The PDK used here is ASAP7 with modified .lib files: the timing, capacitance and power values were changed, while the .lef, .gds and wire RC files are unchanged. All results below are for the modified .lib, and differ from what the original PDK gives.

$ cat config.mk
export PLATFORM = asap7
export DESIGN_NAME = data_cache_ctrl
export DESIGN_NICKNAME = d
export VERILOG_FILES = /design/src/rtl/data_cache_ctrl.sv
export SDC_FILE = /design/constraint.sdc
export NUM_CORES = 1
export LEC_CHECK = 0
export BUFFER_PORTS_ARGS = -buffer_cell BUFx2_ASAP7_75t_R
export CORE_ASPECT_RATIO = 0.75
export CORE_MARGIN = 2.5
export CORE_UTILIZATION = 40
export CORNER = TC
export DETAILED_ROUTE_END_ITERATION = 7
export SYNTH_ARGS = -nofsm -noshare
export SYNTH_HDL_FRONTEND = slang
export SYNTH_SLANG_ARGS = --single-unit
export TC_NLDM_LIB_FILES = /design/modified/asap7sc7p5t_AO_RVT_TT_nldm_211120.lib /design/modified/asap7sc7p5t_INVBUF_RVT_TT_nldm_220122.lib /design/modified/asap7sc7p5t_OA_RVT_TT_nldm_211120.lib /design/modified/asap7sc7p5t_SIMPLE_RVT_TT_nldm_211120.lib /design/modified/asap7sc7p5t_SEQ_RVT_TT_nldm_220123.lib
$ cat constraint.sdc
# times in ps, capacitances in fF
create_clock -name CLK -period 1224 [get_ports CLK]
set_clock_uncertainty 15 [all_clocks]
set_input_delay 61.2 -clock CLK [delete_from_list [all_inputs] [get_ports CLK]]
set_output_delay 61.2 -clock CLK [all_outputs]
set_load 3 [all_outputs]
$ cat src/rtl/data_cache_ctrl.sv
// data_cache_ctrl: direct-mapped, write-back, write-allocate data cache between an 8-bit
// CPU load/store port and a 32-bit-block data memory.
//
// Ports:
//   CLK, RESET            clock and synchronous active-high reset
//   READ, WRITE           CPU load / store request (both high is a store)
//   ADDRESS               CPU byte address {tag, index, offset}
//   WRITEDATA, READDATA   CPU store byte / load byte
//   BUSYWAIT              stall to CPU
//   MEM_READ, MEM_WRITE   block fetch / write-back strobes to memory
//   MEM_ADDRESS           block address {tag, index}
//   MEM_WRITEDATA         block being written back (byte0 in [7:0])
//   MEM_READDATA          block returned by memory (byte0 in [7:0])
//   MEM_BUSYWAIT          memory busy
module data_cache_ctrl #(
    parameter int unsigned INDEX_BITS = 3
) (
    input  logic        CLK,
    input  logic        RESET,
    input  logic        READ,
    input  logic        WRITE,
    input  logic [7:0]  ADDRESS,
    input  logic [7:0]  WRITEDATA,
    output logic [7:0]  READDATA,
    output logic        BUSYWAIT,
    output logic        MEM_READ,
    output logic        MEM_WRITE,
    output logic [5:0]  MEM_ADDRESS,
    output logic [31:0] MEM_WRITEDATA,
    input  logic [31:0] MEM_READDATA,
    input  logic        MEM_BUSYWAIT
);

    localparam int unsigned NumLines = 1 << INDEX_BITS;
    localparam int unsigned TagBits  = 8 - INDEX_BITS - 2;

    typedef enum logic [1:0] {
        StIdle,
        StWriteback,
        StFetch
    } state_e;

    state_e state_q, state_d;

    // Data and tag arrays are deliberately not reset; valid/dirty gate their use.
    logic [31:0]         data_q  [NumLines];
    logic [TagBits-1:0]  tag_q   [NumLines];
    logic [NumLines-1:0] valid_q;
    logic [NumLines-1:0] dirty_q;

    logic [INDEX_BITS-1:0] index;
    logic [TagBits-1:0]    tag;
    logic [1:0]            offset;
    logic [31:0]           line;
    logic                  access;
    logic                  hit;

    assign index  = ADDRESS[INDEX_BITS+1:2];
    assign tag    = ADDRESS[7:INDEX_BITS+2];
    assign offset = ADDRESS[1:0];
    assign line   = data_q[index];
    assign access = READ | WRITE;
    assign hit    = access & valid_q[index] & (tag_q[index] == tag);

    // State register
    always_ff @(posedge CLK) begin
        if (RESET) begin
            state_q <= StIdle;
        end else begin
            state_q <= state_d;
        end
    end

    // Next-state logic
    always_comb begin
        state_d = state_q;
        unique case (state_q)
            StIdle: begin
                if (access && !hit) begin
                    state_d = (valid_q[index] && dirty_q[index]) ? StWriteback : StFetch;
                end
            end
            StWriteback: begin
                if (!MEM_BUSYWAIT) state_d = StFetch;
            end
            StFetch: begin
                if (!MEM_BUSYWAIT) state_d = StIdle;
            end
            default: state_d = StIdle;
        endcase
    end

    // Output logic
    always_comb begin
        BUSYWAIT      = (access & ~hit) | (state_q != StIdle);
        READDATA      = '0;
        MEM_READ      = 1'b0;
        MEM_WRITE     = 1'b0;
        MEM_ADDRESS   = '0;
        MEM_WRITEDATA = '0;
        // A simultaneous READ and WRITE is a store, so no load data is returned.
        if (READ && !WRITE && hit) begin
            READDATA = line[{offset, 3'b000} +: 8];
        end
        unique case (state_q)
            StWriteback: begin
                MEM_WRITE     = 1'b1;
                MEM_ADDRESS   = {tag_q[index], index};
                MEM_WRITEDATA = line;
            end
            StFetch: begin
                MEM_READ    = 1'b1;
                MEM_ADDRESS = ADDRESS[7:2];
            end
            default: ;
        endcase
    end

    // Line storage: store hits, write-back completion and block fill
    always_ff @(posedge CLK) begin
        if (RESET) begin
            valid_q <= '0;
            dirty_q <= '0;
        end else begin
            if (state_q == StIdle && WRITE && hit) begin
                data_q[index][{offset, 3'b000} +: 8] <= WRITEDATA;
                dirty_q[index]                       <= 1'b1;
            end
            if (state_q == StWriteback && !MEM_BUSYWAIT) begin
                dirty_q[index] <= 1'b0;
            end
            // After the fill the held request hits on the next cycle and completes normally.
            if (state_q == StFetch && !MEM_BUSYWAIT) begin
                data_q[index]  <= MEM_READDATA;
                tag_q[index]   <= tag;
                valid_q[index] <= 1'b1;
                dirty_q[index] <= 1'b0;
            end
        end
    end

endmodule
$ cat asap7_excerpts/config.mk
# Excerpt of asap7/config.mk
# The design's config.mk overrides what is set with ?=.
export DONT_USE_CELLS          = *x1p*_ASAP7* *xp*_ASAP7*
export DONT_USE_CELLS          += SDF* ICG*
export MIN_ROUTING_LAYER       ?= M2
export MIN_CLK_ROUTING_LAYER   ?= M4
export MAX_ROUTING_LAYER       ?= M7
$ cat asap7_excerpts/tech.lef
# Excerpt of asap7/lef/asap7_tech_1x_201209.lef
LAYER M2
  TYPE ROUTING ;
  DIRECTION HORIZONTAL ;
  WIDTH 0.018 ;
  PITCH 0.045 0.036 ;
END M2
LAYER M3
  TYPE ROUTING ;
  DIRECTION VERTICAL ;
  PITCH 0.036 ;
  WIDTH 0.018 ;
END M3
LAYER M4
  TYPE ROUTING ;
  DIRECTION HORIZONTAL ;
  PITCH 0.048 ;
  WIDTH 0.024 ;
END M4
LAYER M5
  TYPE ROUTING ;
  DIRECTION VERTICAL ;
  PITCH 0.048 ;
  WIDTH 0.024 ;
END M5
LAYER M6
  TYPE ROUTING ;
  DIRECTION HORIZONTAL ;
  PITCH 0.064 ;
  WIDTH 0.032 ;
END M6
LAYER M7
  TYPE ROUTING ;
  DIRECTION VERTICAL ;
  PITCH 0.064 ;
  WIDTH 0.032 ;
  TYPE ROUTING ;
  DIRECTION VERTICAL ;
END M7
# Excerpt of asap7/lef/asap7sc7p5t_28_R_1x_220121a.lef
SITE asap7sc7p5t
  CLASS CORE ;
  SIZE 0.054 BY 0.270 ;
END asap7sc7p5t
$ cat asap7_excerpts/setRC.tcl
# Excerpt of asap7/setRC.tcl
# Resistance in kohm and capacitance in fF, per um of wire. Final timing uses extracted values instead.
set_layer_rc -layer M2 -resistance 4.62311E-02 -capacitance 1.84542E-01
set_layer_rc -layer M3 -resistance 3.63251E-02 -capacitance 1.53955E-01
set_layer_rc -layer M4 -resistance 2.03083E-02 -capacitance 1.89434E-01
set_layer_rc -layer M5 -resistance 1.93005E-02 -capacitance 1.71593E-01
set_layer_rc -layer M6 -resistance 1.18619E-02 -capacitance 1.76146E-01
set_layer_rc -layer M7 -resistance 1.25311E-02 -capacitance 1.47030E-01
set_wire_rc -signal -resistance 3.23151E-02 -capacitance 1.73323E-01
set_wire_rc -clock -resistance 5.13971E-02 -capacitance 1.44549E-01
$ cat asap7_excerpts/modified/cells.lib
/* modified .lib (not the original values) */
/* Excerpt of the modified library that the flow read. It holds, for a selection of cell families,
   the type with the most instances after synthesis (run 1). It also covers part of the worst setup
   path after synthesis (run 1). Delay tables are given for some arcs of that path, cut to the rows
   and columns near its slews and loads. Where several tables fit an arc's edges, the slowest sets
   its delay; tables that set no delay on this path are left out. The other tables are samples, cut
   to their first index points. All files have the units and conditions of the first. Other cells,
   attributes and tables are omitted. */
/* /design/modified/asap7sc7p5t_AO_RVT_TT_nldm_211120.lib (modified) */
library (asap7sc7p5t_AO_RVT_TT_nldm_211120) {
  delay_model : table_lookup;
  capacitive_load_unit (1,ff);
  leakage_power_unit : "1pW";
  time_unit : "1ps";
  voltage_unit : "1V";
  nom_voltage : 0.7;
  lu_table_template (delay_template_7x7_x1) {
    variable_1 : input_net_transition;
    variable_2 : total_output_net_capacitance;
  }
  power_lut_template (power_template_7x7_x1) {
    variable_1 : input_transition_time;
    variable_2 : total_output_net_capacitance;
  }
  cell (AO222x2_ASAP7_75t_R) {
    area : 0.17496;
    pin (Y) {
      direction : output;
      function : "(A1 * A2) + (B1 * B2) + (C1 * C2)";
      timing () {
        related_pin : "A2";
        timing_sense : positive_unate;
        timing_type : combinational;
        when : "(A1 * B1 * !B2 * C1 * !C2)";
        cell_fall (delay_template_7x7_x1) {
          index_1 ("5, 10");
          index_2 ("2.88, 5.76");
          values ( \
            "37.9035, 43.422", \
            "38.9686, 44.4534" \
          );
        }
      }
    }
    pin (A1) {
      direction : input;
      capacitance : 0.410969;
      rise_capacitance : 0.405572;
      fall_capacitance : 0.410969;
    }
    pin (A2) {
      direction : input;
      capacitance : 0.385999;
      rise_capacitance : 0.385995;
      fall_capacitance : 0.385999;
    }
    pin (B1) {
      direction : input;
      capacitance : 0.408299;
      rise_capacitance : 0.403322;
      fall_capacitance : 0.408299;
    }
    pin (B2) {
      direction : input;
      capacitance : 0.374285;
      rise_capacitance : 0.374285;
      fall_capacitance : 0.373339;
    }
    pin (C1) {
      direction : input;
      capacitance : 0.441858;
      rise_capacitance : 0.441858;
      fall_capacitance : 0.441183;
    }
    pin (C2) {
      direction : input;
      capacitance : 0.40934;
      rise_capacitance : 0.40934;
      fall_capacitance : 0.403947;
    }
  }
  cell (AO31x2_ASAP7_75t_R) {
    area : 0.23328;
    leakage_power () {
      value : 192.949;
    }
    pin (Y) {
      direction : output;
      function : "(A1 * A2 * A3) + (B)";
      internal_power () {
        related_pin : "B";
        when : "(!A1 * !A2 * !A3)";
        rise_power (power_template_7x7_x1) {
          index_1 ("5, 10, 20");
          index_2 ("1.44, 2.88, 5.76");
          values ( \
            "0.0729346, 0.0772201, 0.0811395", \
            "0.0683854, 0.0724042, 0.0769825", \
            "0.0633507, 0.0660496, 0.0699113" \
          );
        }
      }
    }
    pin (A1) {
      direction : input;
      capacitance : 0.83067;
      rise_capacitance : 0.82161;
      fall_capacitance : 0.83067;
    }
    pin (A2) {
      direction : input;
      capacitance : 0.773205;
      rise_capacitance : 0.773205;
      fall_capacitance : 0.771742;
    }
    pin (A3) {
      direction : input;
      capacitance : 0.765488;
      rise_capacitance : 0.765488;
      fall_capacitance : 0.763358;
    }
    pin (B) {
      direction : input;
      capacitance : 0.683831;
      rise_capacitance : 0.683831;
      fall_capacitance : 0.682909;
    }
  }
}
/* /design/modified/asap7sc7p5t_INVBUF_RVT_TT_nldm_220122.lib (modified) */
library (asap7sc7p5t_INVBUF_RVT_TT_nldm_211120) {
  lu_table_template (delay_template_7x7_x1) {
    variable_1 : input_net_transition;
    variable_2 : total_output_net_capacitance;
  }
  cell (BUFx2_ASAP7_75t_R) {
    area : 0.0729;
    leakage_power () {
      value : 110.505;
    }
    pin (Y) {
      direction : output;
      function : "A";
    }
    pin (A) {
      direction : input;
      capacitance : 0.475508;
      rise_capacitance : 0.475508;
      fall_capacitance : 0.475465;
    }
  }
  cell (BUFx6f_ASAP7_75t_R) {
    area : 0.1458;
    pin (Y) {
      direction : output;
      function : "A";
      timing () {
        related_pin : "A";
        timing_sense : positive_unate;
        timing_type : combinational;
        cell_fall (delay_template_7x7_x1) {
          index_1 ("5, 10, 20, 40");
          index_2 ("2.88, 5.76, 11.52");
          values ( \
            "17.5999, 20.0958, 24.2692", \
            "19.6312, 22.1292, 26.311", \
            "23.599, 26.0616, 30.2438", \
            "30.2738, 32.8586, 37.1861" \
          );
        }
      }
    }
    pin (A) {
      direction : input;
      capacitance : 1.07055;
      rise_capacitance : 1.0695;
      fall_capacitance : 1.07055;
    }
  }
  cell (INVx1_ASAP7_75t_R) {
    area : 0.04374;
    leakage_power () {
      value : 35.8112;
    }
    pin (Y) {
      direction : output;
      function : "!A";
      timing () {
        related_pin : "A";
        timing_sense : negative_unate;
        timing_type : combinational;
        cell_rise (delay_template_7x7_x1) {
          index_1 ("5, 10, 20");
          index_2 ("0.72, 1.44");
          values ( \
            "5.31851, 7.57776", \
            "6.69851, 8.94424", \
            "8.92676, 11.7568" \
          );
        }
      }
    }
    pin (A) {
      direction : input;
      capacitance : 0.471145;
      rise_capacitance : 0.471145;
      fall_capacitance : 0.470932;
    }
  }
}
/* /design/modified/asap7sc7p5t_OA_RVT_TT_nldm_211120.lib (modified) */
library (asap7sc7p5t_OA_RVT_TT_nldm_211120) {
  lu_table_template (delay_template_7x7_x1) {
    variable_1 : input_net_transition;
    variable_2 : total_output_net_capacitance;
  }
  power_lut_template (power_template_7x7_x1) {
    variable_1 : input_transition_time;
    variable_2 : total_output_net_capacitance;
  }
  cell (OA21x2_ASAP7_75t_R) {
    area : 0.10206;
    pin (Y) {
      direction : output;
      function : "(A1 * B) + (A2 * B)";
      timing () {
        related_pin : "B";
        timing_sense : positive_unate;
        timing_type : combinational;
        when : "(A1 * !A2)";
        cell_rise (delay_template_7x7_x1) {
          index_1 ("20, 40");
          index_2 ("1.44, 2.88");
          values ( \
            "33.8114, 38.7294", \
            "39.2556, 44.2333" \
          );
        }
      }
    }
    pin (A1) {
      direction : input;
      capacitance : 0.404919;
      rise_capacitance : 0.399416;
      fall_capacitance : 0.404919;
    }
    pin (A2) {
      direction : input;
      capacitance : 0.42697;
      rise_capacitance : 0.426265;
      fall_capacitance : 0.42697;
    }
    pin (B) {
      direction : input;
      capacitance : 0.418037;
      rise_capacitance : 0.418037;
      fall_capacitance : 0.412531;
    }
  }
  cell (OA31x2_ASAP7_75t_R) {
    area : 0.2187;
    leakage_power () {
      value : 181.566;
    }
    pin (Y) {
      direction : output;
      function : "(A1 * B1) + (A2 * B1) + (A3 * B1)";
      internal_power () {
        related_pin : "B1";
        when : "(!A1 * !A2 * A3)";
        rise_power (power_template_7x7_x1) {
          index_1 ("5, 10, 20");
          index_2 ("1.44, 2.88");
          values ( \
            "0.125506, 0.130192", \
            "0.123747, 0.128557", \
            "0.120548, 0.124521" \
          );
        }
      }
    }
    pin (A1) {
      direction : input;
      capacitance : 0.643682;
      rise_capacitance : 0.631861;
      fall_capacitance : 0.643682;
    }
    pin (A2) {
      direction : input;
      capacitance : 0.647011;
      rise_capacitance : 0.636375;
      fall_capacitance : 0.647011;
    }
    pin (A3) {
      direction : input;
      capacitance : 0.776457;
      rise_capacitance : 0.776457;
      fall_capacitance : 0.775384;
    }
    pin (B1) {
      direction : input;
      capacitance : 0.366314;
      rise_capacitance : 0.366314;
      fall_capacitance : 0.360656;
    }
  }
}
/* /design/modified/asap7sc7p5t_SIMPLE_RVT_TT_nldm_211120.lib (modified) */
library (asap7sc7p5t_SIMPLE_RVT_TT_nldm_211120) {
  lu_table_template (delay_template_7x7_x1) {
    variable_1 : input_net_transition;
    variable_2 : total_output_net_capacitance;
  }
  cell (AND3x1_ASAP7_75t_R) {
    area : 0.08748;
    leakage_power () {
      value : 98.7448;
    }
    pin (Y) {
      direction : output;
      function : "(A * B * C)";
      timing () {
        related_pin : "A";
        timing_sense : positive_unate;
        timing_type : combinational;
        cell_rise (delay_template_7x7_x1) {
          index_1 ("5, 10");
          index_2 ("0.72, 1.44, 2.88");
          values ( \
            "16.4274, 19.2642, 24.1157", \
            "17.3993, 20.2715, 25.0673" \
          );
        }
      }
    }
    pin (A) {
      direction : input;
      capacitance : 0.465906;
      rise_capacitance : 0.465391;
      fall_capacitance : 0.465906;
    }
    pin (B) {
      direction : input;
      capacitance : 0.436882;
      rise_capacitance : 0.436882;
      fall_capacitance : 0.42747;
    }
    pin (C) {
      direction : input;
      capacitance : 0.436309;
      rise_capacitance : 0.436309;
      fall_capacitance : 0.426029;
    }
  }
  cell (NAND2x1_ASAP7_75t_R) {
    area : 0.08748;
    leakage_power () {
      value : 73.9008;
    }
    pin (Y) {
      direction : output;
      function : "(!A) + (!B)";
      timing () {
        related_pin : "A";
        timing_sense : negative_unate;
        timing_type : combinational;
        cell_fall (delay_template_7x7_x1) {
          index_1 ("10, 20, 40");
          index_2 ("0.72, 1.44, 2.88");
          values ( \
            "9.69356, 12.0347, 16.6188", \
            "11.7004, 14.455, 19.3465", \
            "14.5446, 17.94, 23.6578" \
          );
        }
      }
    }
    pin (A) {
      direction : input;
      capacitance : 0.683226;
      rise_capacitance : 0.683226;
      fall_capacitance : 0.65824;
    }
    pin (B) {
      direction : input;
      capacitance : 0.683328;
      rise_capacitance : 0.682302;
      fall_capacitance : 0.683328;
    }
  }
  cell (NOR2x1_ASAP7_75t_R) {
    area : 0.08748;
    leakage_power () {
      value : 69.7534;
    }
    pin (Y) {
      direction : output;
      function : "(!A * !B)";
      timing () {
        related_pin : "A";
        timing_sense : negative_unate;
        timing_type : combinational;
        cell_rise (delay_template_7x7_x1) {
          index_1 ("10, 20, 40");
          index_2 ("1.44, 2.88, 5.76");
          values ( \
            "14.7635, 20.7891, 32.7121", \
            "17.6984, 23.7564, 35.7093", \
            "21.8491, 28.992, 41.4509" \
          );
        }
      }
    }
    pin (A) {
      direction : input;
      capacitance : 1.02139;
      rise_capacitance : 0.983018;
      fall_capacitance : 1.02139;
    }
    pin (B) {
      direction : input;
      capacitance : 1.03752;
      rise_capacitance : 1.03752;
      fall_capacitance : 1.035;
    }
  }
  cell (OR3x1_ASAP7_75t_R) {
    area : 0.08748;
    leakage_power () {
      value : 84.9564;
    }
    pin (Y) {
      direction : output;
      function : "(A) + (B) + (C)";
      timing () {
        related_pin : "B";
        timing_sense : positive_unate;
        timing_type : combinational;
        cell_fall (delay_template_7x7_x1) {
          index_1 ("5, 10, 20, 40");
          index_2 ("0.72, 1.44");
          values ( \
            "26.8816, 30.4086", \
            "27.9992, 31.5131", \
            "30.3468, 33.8621", \
            "34.7375, 38.2957" \
          );
        }
      }
    }
    pin (A) {
      direction : input;
      capacitance : 0.556018;
      rise_capacitance : 0.556018;
      fall_capacitance : 0.554047;
    }
    pin (B) {
      direction : input;
      capacitance : 0.519878;
      rise_capacitance : 0.509238;
      fall_capacitance : 0.519878;
    }
    pin (C) {
      direction : input;
      capacitance : 0.520147;
      rise_capacitance : 0.508515;
      fall_capacitance : 0.520147;
    }
  }
}
/* /design/modified/asap7sc7p5t_SEQ_RVT_TT_nldm_220123.lib (modified) */
library (asap7sc7p5t_SEQ_RVT_TT_nldm_220123) {
  lu_table_template (delay_template_7x7) {
    variable_1 : input_net_transition;
    variable_2 : total_output_net_capacitance;
  }
  power_lut_template (passive_power_template_7x1) {
    variable_1 : input_transition_time;
  }
  cell (DFFHQNx1_ASAP7_75t_R) {
    area : 0.2916;
    leakage_power () {
      value : 135.545;
    }
    pin (QN) {
      direction : output;
      function : "IQN";
      timing () {
        related_pin : "CLK";
        timing_sense : non_unate;
        timing_type : rising_edge;
        cell_rise (delay_template_7x7) {
          index_1 ("5, 10, 20");
          index_2 ("0.72, 1.44, 2.88");
          values ( \
            "66.5776, 73.4971, 84.7668", \
            "69.028, 75.9554, 87.2275", \
            "73.6548, 80.5841, 91.855" \
          );
        }
      }
    }
    pin (CLK) {
      direction : input;
      capacitance : 0.427262;
      rise_capacitance : 0.42702;
      fall_capacitance : 0.427262;
      internal_power () {
        when : "(!D * !QN)";
        fall_power (passive_power_template_7x1) {
          index_1 ("5, 10, 20");
          values ( \
            "0.304134, 0.302315, 0.299188" \
          );
        }
      }
    }
    pin (D) {
      direction : input;
      capacitance : 0.50294;
      rise_capacitance : 0.50294;
      fall_capacitance : 0.500135;
    }
    ff (IQN,IQNN) {
      clocked_on : "CLK";
      next_state : "!D";
    }
  }
}
# results with the modified .lib
The excerpt's cells in the synthesized netlist (run 1)
{"cell": "BUFx2", "n": 337, "area_um2": 24.567}
{"cell": "DFFHQNx1", "n": 298, "area_um2": 86.897}
{"cell": "NAND2x1", "n": 289, "area_um2": 25.282}
{"cell": "OR3x1", "n": 161, "area_um2": 14.084}
{"cell": "OA31x2", "n": 135, "area_um2": 29.524}
{"cell": "AO31x2", "n": 134, "area_um2": 31.260}
{"cell": "OA21x2", "n": 110, "area_um2": 11.227}
{"cell": "AND3x1", "n": 61, "area_um2": 5.336}
{"cell": "NOR2x1", "n": 45, "area_um2": 3.937}
{"cell": "INVx1", "n": 41, "area_um2": 1.793}
{"cell": "BUFx6f", "n": 7, "area_um2": 1.021}
{"cell": "AO222x2", "n": 1, "area_um2": 0.175}
{"cell": "types not in the excerpt (27)", "n": 606, "area_um2": 72.608}
{"cell": "all cells", "n": 2225, "area_um2": 307.711}

Worst setup path after synthesis (run 1), arc by arc
No wires, ideal clock.
{"block": "synth_launch", "path_type": "reg2out", "launch_clock_arrival_ps": 0.0}
{"cell": "DFFHQNx1", "arc": "CLK to QN", "edges": "rise to rise", "input_transition_ps": 0.0, "load_cap_fF": 1.37, "cell_delay_ps": 70.3}
{"cell": "NAND2x1", "arc": "A to Y", "edges": "rise to fall", "input_transition_ps": 34.2, "load_cap_fF": 0.29, "cell_delay_ps": 11.8}
{"cell": "OA211x2", "arc": "C to Y", "edges": "fall to fall", "input_transition_ps": 9.7, "load_cap_fF": 0.36, "cell_delay_ps": 47.5}
{"cell": "AO221x1", "arc": "C to Y", "edges": "fall to fall", "input_transition_ps": 15.9, "load_cap_fF": 0.48, "cell_delay_ps": 24.3}
{"cell": "BUFx2", "arc": "A to Y", "edges": "fall to fall", "input_transition_ps": 8.4, "load_cap_fF": 3.43, "cell_delay_ps": 26.3}
{"cell": "OR3x1", "arc": "B to Y", "edges": "fall to fall", "input_transition_ps": 17.9, "load_cap_fF": 0.39, "cell_delay_ps": 28.2}
{"cell": "AO222x2", "arc": "A2 to Y", "edges": "fall to fall", "input_transition_ps": 9.6, "load_cap_fF": 3.56, "cell_delay_ps": 40.2}
{"cell": "BUFx6f", "arc": "A to Y", "edges": "fall to fall", "input_transition_ps": 18.4, "load_cap_fF": 4.82, "cell_delay_ps": 24.6}
{"cell": "BUFx2", "arc": "A to Y", "edges": "fall to fall", "input_transition_ps": 11.4, "load_cap_fF": 6.08, "cell_delay_ps": 32.8}
{"cell": "NOR2x1", "arc": "A to Y", "edges": "fall to rise", "input_transition_ps": 27.4, "load_cap_fF": 2.93, "cell_delay_ps": 25.9}
{"cell": "OA21x2", "arc": "B to Y", "edges": "rise to rise", "input_transition_ps": 33.1, "load_cap_fF": 0.48, "cell_delay_ps": 34.1}
{"cell": "BUFx2", "arc": "A to Y", "edges": "rise to rise", "input_transition_ps": 11.5, "load_cap_fF": 3.00, "cell_delay_ps": 25.5}
{"block": "synth_path_end", "arrival_ps": 391.5, "required_ps": 1147.8, "setup_slack_ps": 756.3}

# results with the modified .lib
==> impl_metrics.csv, run 1 <==
group,metric,value,unit
status,outcome,"finished, final reports clean",
finish,fillerInstances,3435,
worst_setup_path,required,1148,ps
worst_setup_path,path_max_fanout,72,
worst_setup_path,timing.rr.start,"tag_q[6][2]",
worst_setup_path,worstPathBufferInverterCount,4,
worst_setup_path,crit_slowest_cell,"NAND2x1",
timing,finalHoldViolCount,0,
grt,grt_pass1_vias,18900,
worst_setup_path,end_kind,"primary output",
timing,rsz0062_at_grt,"no",
clocking,clockBufferDepth,3,
clocking,clock_latency,103,ps
floorplan,die_h,29.0,um
floorplan,rows,88,
finish,layout_commonest_cell,"DFFHQNx1",
synth,ys_ff_latch,298,
floorplan,num_io_pins,102,
clocking,post_cts_resized,0,
finish,final_nets,2002,
flow_run,drv_cap,0,
synth,yosysSeqAreaShare,28.2,%
finish,area_growth,-2.96,%
finish,drive_gt1_share,41.0,%
detailed_routing,firstDrtPassIters,4,
synth,async_flop_share,0,%
worst_setup_path,path_class,"primary input to primary output",
floorplan,start_util,40.5,%
worst_setup_path,crit_chain,"BUFx2, INVx1, NAND2x1, BUFx6f, OAI22x1, OR4x1, OR2x2, OA211x2, OA21x2, BUFx2",
place,portBuffers,101,
synth,synth_top_area_cell,"DFFHQNx1",
place,place_area,290,um2
finish,design_area,299,um2
pwr,leakage,190,nW
floorplan,die_area,1070,um2
worst_setup_path,max_stage_delay,106,ps
detailed_routing,route.m3.wl,4070,um
grt,grt_max_degree,95,
finish,layout_common_cells,"DFFHQNx1, NAND2x1, OR3x1, OA31x2, AO31x2",
place,gp_congestion,0.575,
synth,yosysTopAreaCellShare,28.2,%
timing,tightest_slew,279,ps
worst_setup_path,startpoint_type,"primary input",
place,post-dp-hpwl,5540,um
worst_setup_path,ff2ff_path_depth,8,
synth,netlist_instances,2225,
clocking,clock-root-buffer,"BUFx8",
worst_setup_path,worst_path_dominant_cell_family,"buffers and inverters",
detailed_routing,drt_iter0_markers,682,
synth,synth-warning-count,1,
timing,period_needed,721,ps
timing,fmax,1390,MHz
worst_setup_path,r2r_setup_slack,586,ps
synth,synth_ff_type,"DFFHQNx1",
detailed_routing,via_count,22600,
timing,setup_tns,0,ps
detailed_routing,top_layer,"M6",
clocking,numCtsBuffers,19,
worst_setup_path,critPathCapture,"READDATA[0]",
worst_setup_path,r2r-end,"data_q[5][13]",
clocking,cts_tree,"done",
synth,syn_area,308,um2
pwr,pwr_density_cell,2120,nW/um2
detailed_routing,wl_m4,1310,um
worst_setup_path,worstPathArrival,645,ps
synth,synthDistinctLibCells,39,
synth,synthTopCellsByArea,"DFFHQNx1, AO31x2, OA31x2",
floorplan,die_x,37.0,um
clocking,h-tree-depth,1,
synth,avgSynthCellArea,0.138,um2
pwr,total_power,0.634,mW
detailed_routing,ant_nets,0,
timing,setup_viol,0,
pwr,ir_worst_vdd,0.00106,V
min_path,hp-class,"primary input to flip-flop",
timing,min_period_over_period,58.9,%
detailed_routing,drc,0,
detailed_routing,wirelength,9340,um
detailed_routing,viasPerCell,10.4,
worst_setup_path,critPathMostFrequentCell,"BUFx2",
grt,grt_first_pass_wirelength,12900,um
finish,diodes,0,
worst_setup_path,cp.depth,10,
worst_setup_path,startpoint,"ADDRESS[2]",
detailed_routing,wl_m2,3630,um
grt,grt.overflow.total,0,
clocking,clkTransAtPathRegs,18,ps
clocking,cts.sinks,298,
floorplan,fp.coreArea,760,um2
timing,drv_slew,0,
grt,grt_usage,9.84,%
synth,syn_nets,2278,
timing,slew_headroom,12.7,%
detailed_routing,wl_per_cell,4.28,um
==> where the power goes <==
part / leakage, nW / internal, mW / switching, mW
registers: 39.3 / 0.208 / 0.0382
logic: 141 / 0.103 / 0.101
clock network: 9.17 / 0.0796 / 0.105
total: 190 / 0.391 / 0.244
==> routing by layer <==
layer  track usage [%]  vias up
M2                24.4    12800
M4                3.69      209
M5                2.11        4
M3                17.9     1996
M1                   -     7608
M6                   0        0
M7                   0        -
==> cell families (layout without fill, tap and decap cells) <==
| logic type | after synthesis | after routing | synth area share (%) |
|---|---|---|---|
| compound gates | 745 | 745 | 39.1 |
| buf+inv | 475 | 212 | 11.8 |
| flops | 298 | 298 | 28.2 |
| simple gates | 707 | 707 | 20.9 |
==> per-stage QoR <==
step / worst slack (ps) / std cells / util [%] / hold slack, ps
after floorplan: 756 / 2225 / - / 49.4
after global placement: 495 / 2140 / 38.2 / 52.4
after detailed placement: 484 / 2140 / 38.2 / 52.0
after CTS: 508 / 2183 / 39.3 / 0.584
after global routing: 481 / 2183 / 39.3 / 3.56
final: 503 / 2183 / 39.3 / 5.65
==> layout make-up <==
cell class	instances	area, um2	share of cell area [%]
flip-flops and latches	298	86.9	29.1
well taps	221	6.44	2.16
clock inverters	11	0.962	0.322
clock buffers	23	6.77	2.27
inverters	41	1.79	0.601
repair buffers	137	11.1	3.71
multi-input cells	1452	185	61.8
==> flip-flops by register name (all words and copies together) (netlist names) <==
signal,count
valid_q,8
state_q,2
tag_q,24
dirty_q,8
data_q,256
==> cell usage after synthesis, drive strengths merged (12+ instances only) <==
library cell / number
OA21: 110
INV: 41
OR5: 50
OA31: 135
NOR2: 46
AO31: 134
BUF: 434
DFFHQN: 298
AND2: 36
OAI22: 70
OA33: 76
OR3: 161
OR2: 24
AND3: 61
OR4: 14
OA22: 33
NAND2: 289
AND4: 16
OA211: 76
OAI21: 12
AO21: 58
==> what timing repair did <==
item                       CTS  global route
setup buffers                0             0
hold buffers                 9             0
hold endpoints to repair    39             0
setup endpoints to repair    0             0
==> how the worst min path moves through the flow <==
stage | cells past startpoint | end | from | slack (ps)
2_1_floorplan | 1 | tag_q[0][1] | tag_q[0][1] | 49
3_3_place_gp | 1 | tag_q[0][1] | tag_q[0][1] | 52
3_5_place_dp | 1 | tag_q[0][1] | tag_q[0][1] | 52
4_1_cts | 4 | tag_q[4][2] | ADDRESS[7] | 0.6
5_1_grt | 4 | tag_q[0][2] | ADDRESS[7] | 4
6_report | 2 | valid_q[3] | ADDRESS[2] | 6
Note: power is estimated with default switching activity, not from simulation.
==> run 2, diff against run 1 <==
--- a/config.mk
+++ b/config.mk
@@ -5,6 +5,7 @@
 export SDC_FILE = /design/constraint.sdc
 export NUM_CORES = 1
 export LEC_CHECK = 0
+export ABC_AREA = 1
 export BUFFER_PORTS_ARGS = -buffer_cell BUFx2_ASAP7_75t_R
 export CORE_ASPECT_RATIO = 0.75
 export CORE_MARGIN = 2.5
==> constraint.sdc (replaced) <==
# times in ps, capacitances in fF
create_clock -name CLK -period 620 [get_ports CLK]
set_clock_uncertainty 15 [all_clocks]
set_input_delay 31 -clock CLK [delete_from_list [all_inputs] [get_ports CLK]]
set_output_delay 31 -clock CLK [all_outputs]
set_load 3 [all_outputs]
# results with the modified .lib
==> impl_metrics.csv, run 2 <==
group,metric,value,unit
status,outcome,"finished, final reports clean",
place,portBuffers,101,
floorplan,die_x,33.6,um
timing,period_needed,526,ps
timing,rsz0062_at_grt,"no",
clocking,cts_hold_buf,158,
finish,fin_util,43.9,%
pwr,leakage,174,nW
clocking,clock-root-buffer,"BUFx8",
timing,setup_tns,0,ps
pwr,pwr_density_cell,5010,nW/um2
clocking,cts.sinks,298,
grt,grt_usage,8.23,%
worst_setup_path,required,683,ps
flow_run,drv_cap,0,
place,gp_congestion,0.587,
pwr,total_power,1.32,mW
worst_setup_path,path_class,"flip-flop to flip-flop",
synth,synth_top_area_cell,"DFFHQNx1",
synth,syn_nets,2035,
floorplan,die_h,26.5,um
worst_setup_path,crit_slowest_cell,"DFFHQNx1",
pwr,internal_power,0.753,mW
finish,regMostFlops,"data_q",
pwr,pwr-share-comb,35.8,%
floorplan,die_area,890,um2
synth,synthDistinctLibCells,36,
pwr,pwr-share-clk,25.8,%
grt,grt_pass1_vias,15500,
detailed_routing,wl_per_cell,2.66,um
timing,tightest_slew,187,ps
synth,synth_ff_type,"DFFHQNx1",
synth,syn_area,246,um2
pwr,switching_share,43.0,%
detailed_routing,via_count,17800,
detailed_routing,ant_nets,0,
clocking,cts_setup_buffers,0,
synth,synth.most_common_cell,"AOI21x1",
finish,area_growth,7.31,%
floorplan,start_util,40.9,%
synth,async_flop_share,0,%
pwr,power.switching,0.569,mW
timing,hold_ws,3.15,ps
synth,synth-warning-count,1,
finish,layout_common_cells,"AOI21x1, INVx1, DFFHQNx1, BUFx2, AND2x2",
synth,ys_top_cells_by_count,"AOI21x1, INVx1, DFFHQNx1, AND2x2, BUFx2",
timing,slew_headroom,41.5,%
finish,reg.largest.list,"data_q (256), tag_q (24)",
worst_setup_path,end_kind,"flip-flop",
worst_setup_path,r2r_setup_slack,94,ps
synth,netlist_instances,1982,
worst_setup_path,worstPathArrival,589,ps
finish,fillerInstances,3037,
clocking,clkTransAtPathRegs,21,ps
finish,drive_gt1_share,24.9,%
finish,final_nets,2188,
synth,yosysTopAreaCellShare,35.3,%
worst_setup_path,startpoint_type,"flip-flop",
detailed_routing,drc,0,
synth,avgSynthCellArea,0.124,um2
detailed_routing,wirelength,6240,um
worst_setup_path,worst_path_dominant_cell_family,"buffers and inverters",
clocking,clock_latency,100,ps
synth,yosysSeqAreaShare,35.3,%
timing,min_period_over_period,84.8,%
grt,grt.overflow.total,0,
timing,finalHoldViolCount,0,
clocking,numCtsBuffers,18,
detailed_routing,firstDrtPassIters,5,
clocking,cts_tree,"done",
min_path,hp-class,"primary input to flip-flop",
synth,synthTopCellsByArea,"DFFHQNx1, AOI21x1, INVx1",
grt,grt_max_degree,69,
pwr,p_seq_share,38.3,%
clocking,post_cts_resized,0,
clocking,clockBufferDepth,3,
timing,setup_viol,0,
worst_setup_path,path_max_fanout,32,
worst_setup_path,critPathMostFrequentCell,"BUFx2",
floorplan,rows,78,
timing,fmax,1900,MHz
timing,drv_slew,0,
floorplan,fp.coreArea,602,um2
worst_setup_path,max_stage_delay,89,ps
finish,layout_commonest_cell,"AOI21x1",
detailed_routing,drt_iter0_markers,313,
detailed_routing,viasPerCell,7.60,
finish,largest_reg_flops,256,
clocking,h-tree-depth,1,
synth,ys_ff_latch,298,
worst_setup_path,worstPathBufferInverterCount,7,
finish,diodes,0,
worst_setup_path,crit_chain,"INVx1, AND2x2, AND3x1, BUFx3, INVx1, AND3x1, BUFx2, AOI21x1, BUFx2, BUFx2, AOI21x1, BUFx2",
floorplan,num_io_pins,102,
grt,grt_first_pass_wirelength,9230,um
place,post-dp-hpwl,4310,um
pwr,ir_worst_vdd,0.00207,V
## run 2: cell count changes in the layout (fill, tap and decap cells not counted), moves of 50 or more
cell and change:
AND2x2 +106, AO31x2 -134, AOI21x1 +592, BUFx2 +149, INVx1 +341, NAND2x1 -236, OA211x2 -76, OA21x2 -73
OA31x2 -135, OA33x2 -76, OAI22x1 -68, OR3x1 -150, OR5x1 -50
## run 2: final cells by class
cell class              instances  area [um2]  area share (%)
repair buffers                286        21.9            8.30
flip-flops and latches        298        86.9            32.9
inverters                     393        17.8            6.74
multi-input cells            1138         124            47.2
clock inverters                10       0.860           0.326
clock buffers                  21        6.21            2.35
well taps                     196        5.72            2.17
## run 2: worst paths after layout
path,startpoint,end,depth (start not counted)
worst max register to register,state_q[1],data_q[5][25],12
worst min-delay path,RESET,valid_q[1],5
worst max-delay path,state_q[1],data_q[5][25],12
worst min register to register,data_q[0][1],data_q[0][1],3
## run 2: metrics by stage
step	setup WS [ps]	cell area [um2]	instances
2_1_floorplan	300	246	1982
3_3_place_gp	159	245	2151
3_5_place_dp	158	245	2152
4_1_cts	110	264	2341
5_1_grt	84.8	264	2342
6_report	94.0	264	2342
## run 2: per-layer routing
layer	global-route usage (%)	wire [um]
M2	20.8	2560
M3	15.6	2840
M4	2.39	698
M5	1.15	142
M6	0	0
M7	0	0
## run 2: worst reg2reg max path: stages, from the launching register on
cell,delay (ps)
DFFHQNx1,89
INVx1,16
AND2x2,20
AND3x1,51
BUFx3,69
INVx1,87
AND3x1,40
BUFx2,21
AOI21x1,6
BUFx2,22
BUFx2,35
AOI21x1,13
BUFx2,21
## run 2: kinds of logic after synthesis
group | after synthesis | synth area share [%]
flip-flops | 298 | 35.3
buffers and inverters | 546 | 14.0
AO/OA/AOI/OAI | 757 | 36.3
AND/OR/NAND/NOR | 381 | 14.3
## run 2: power groups by stage
stage | clock network (mW) | logic (mW) | registers [mW]
floorplan | 0 | 0.404 | 0.515
global placement | 0 | 0.446 | 0.519
detailed placement | 0 | 0.456 | 0.519
CTS | 0.344 | 0.474 | 0.508
global route | 0.359 | 0.514 | 0.515
finish | 0.342 | 0.474 | 0.507
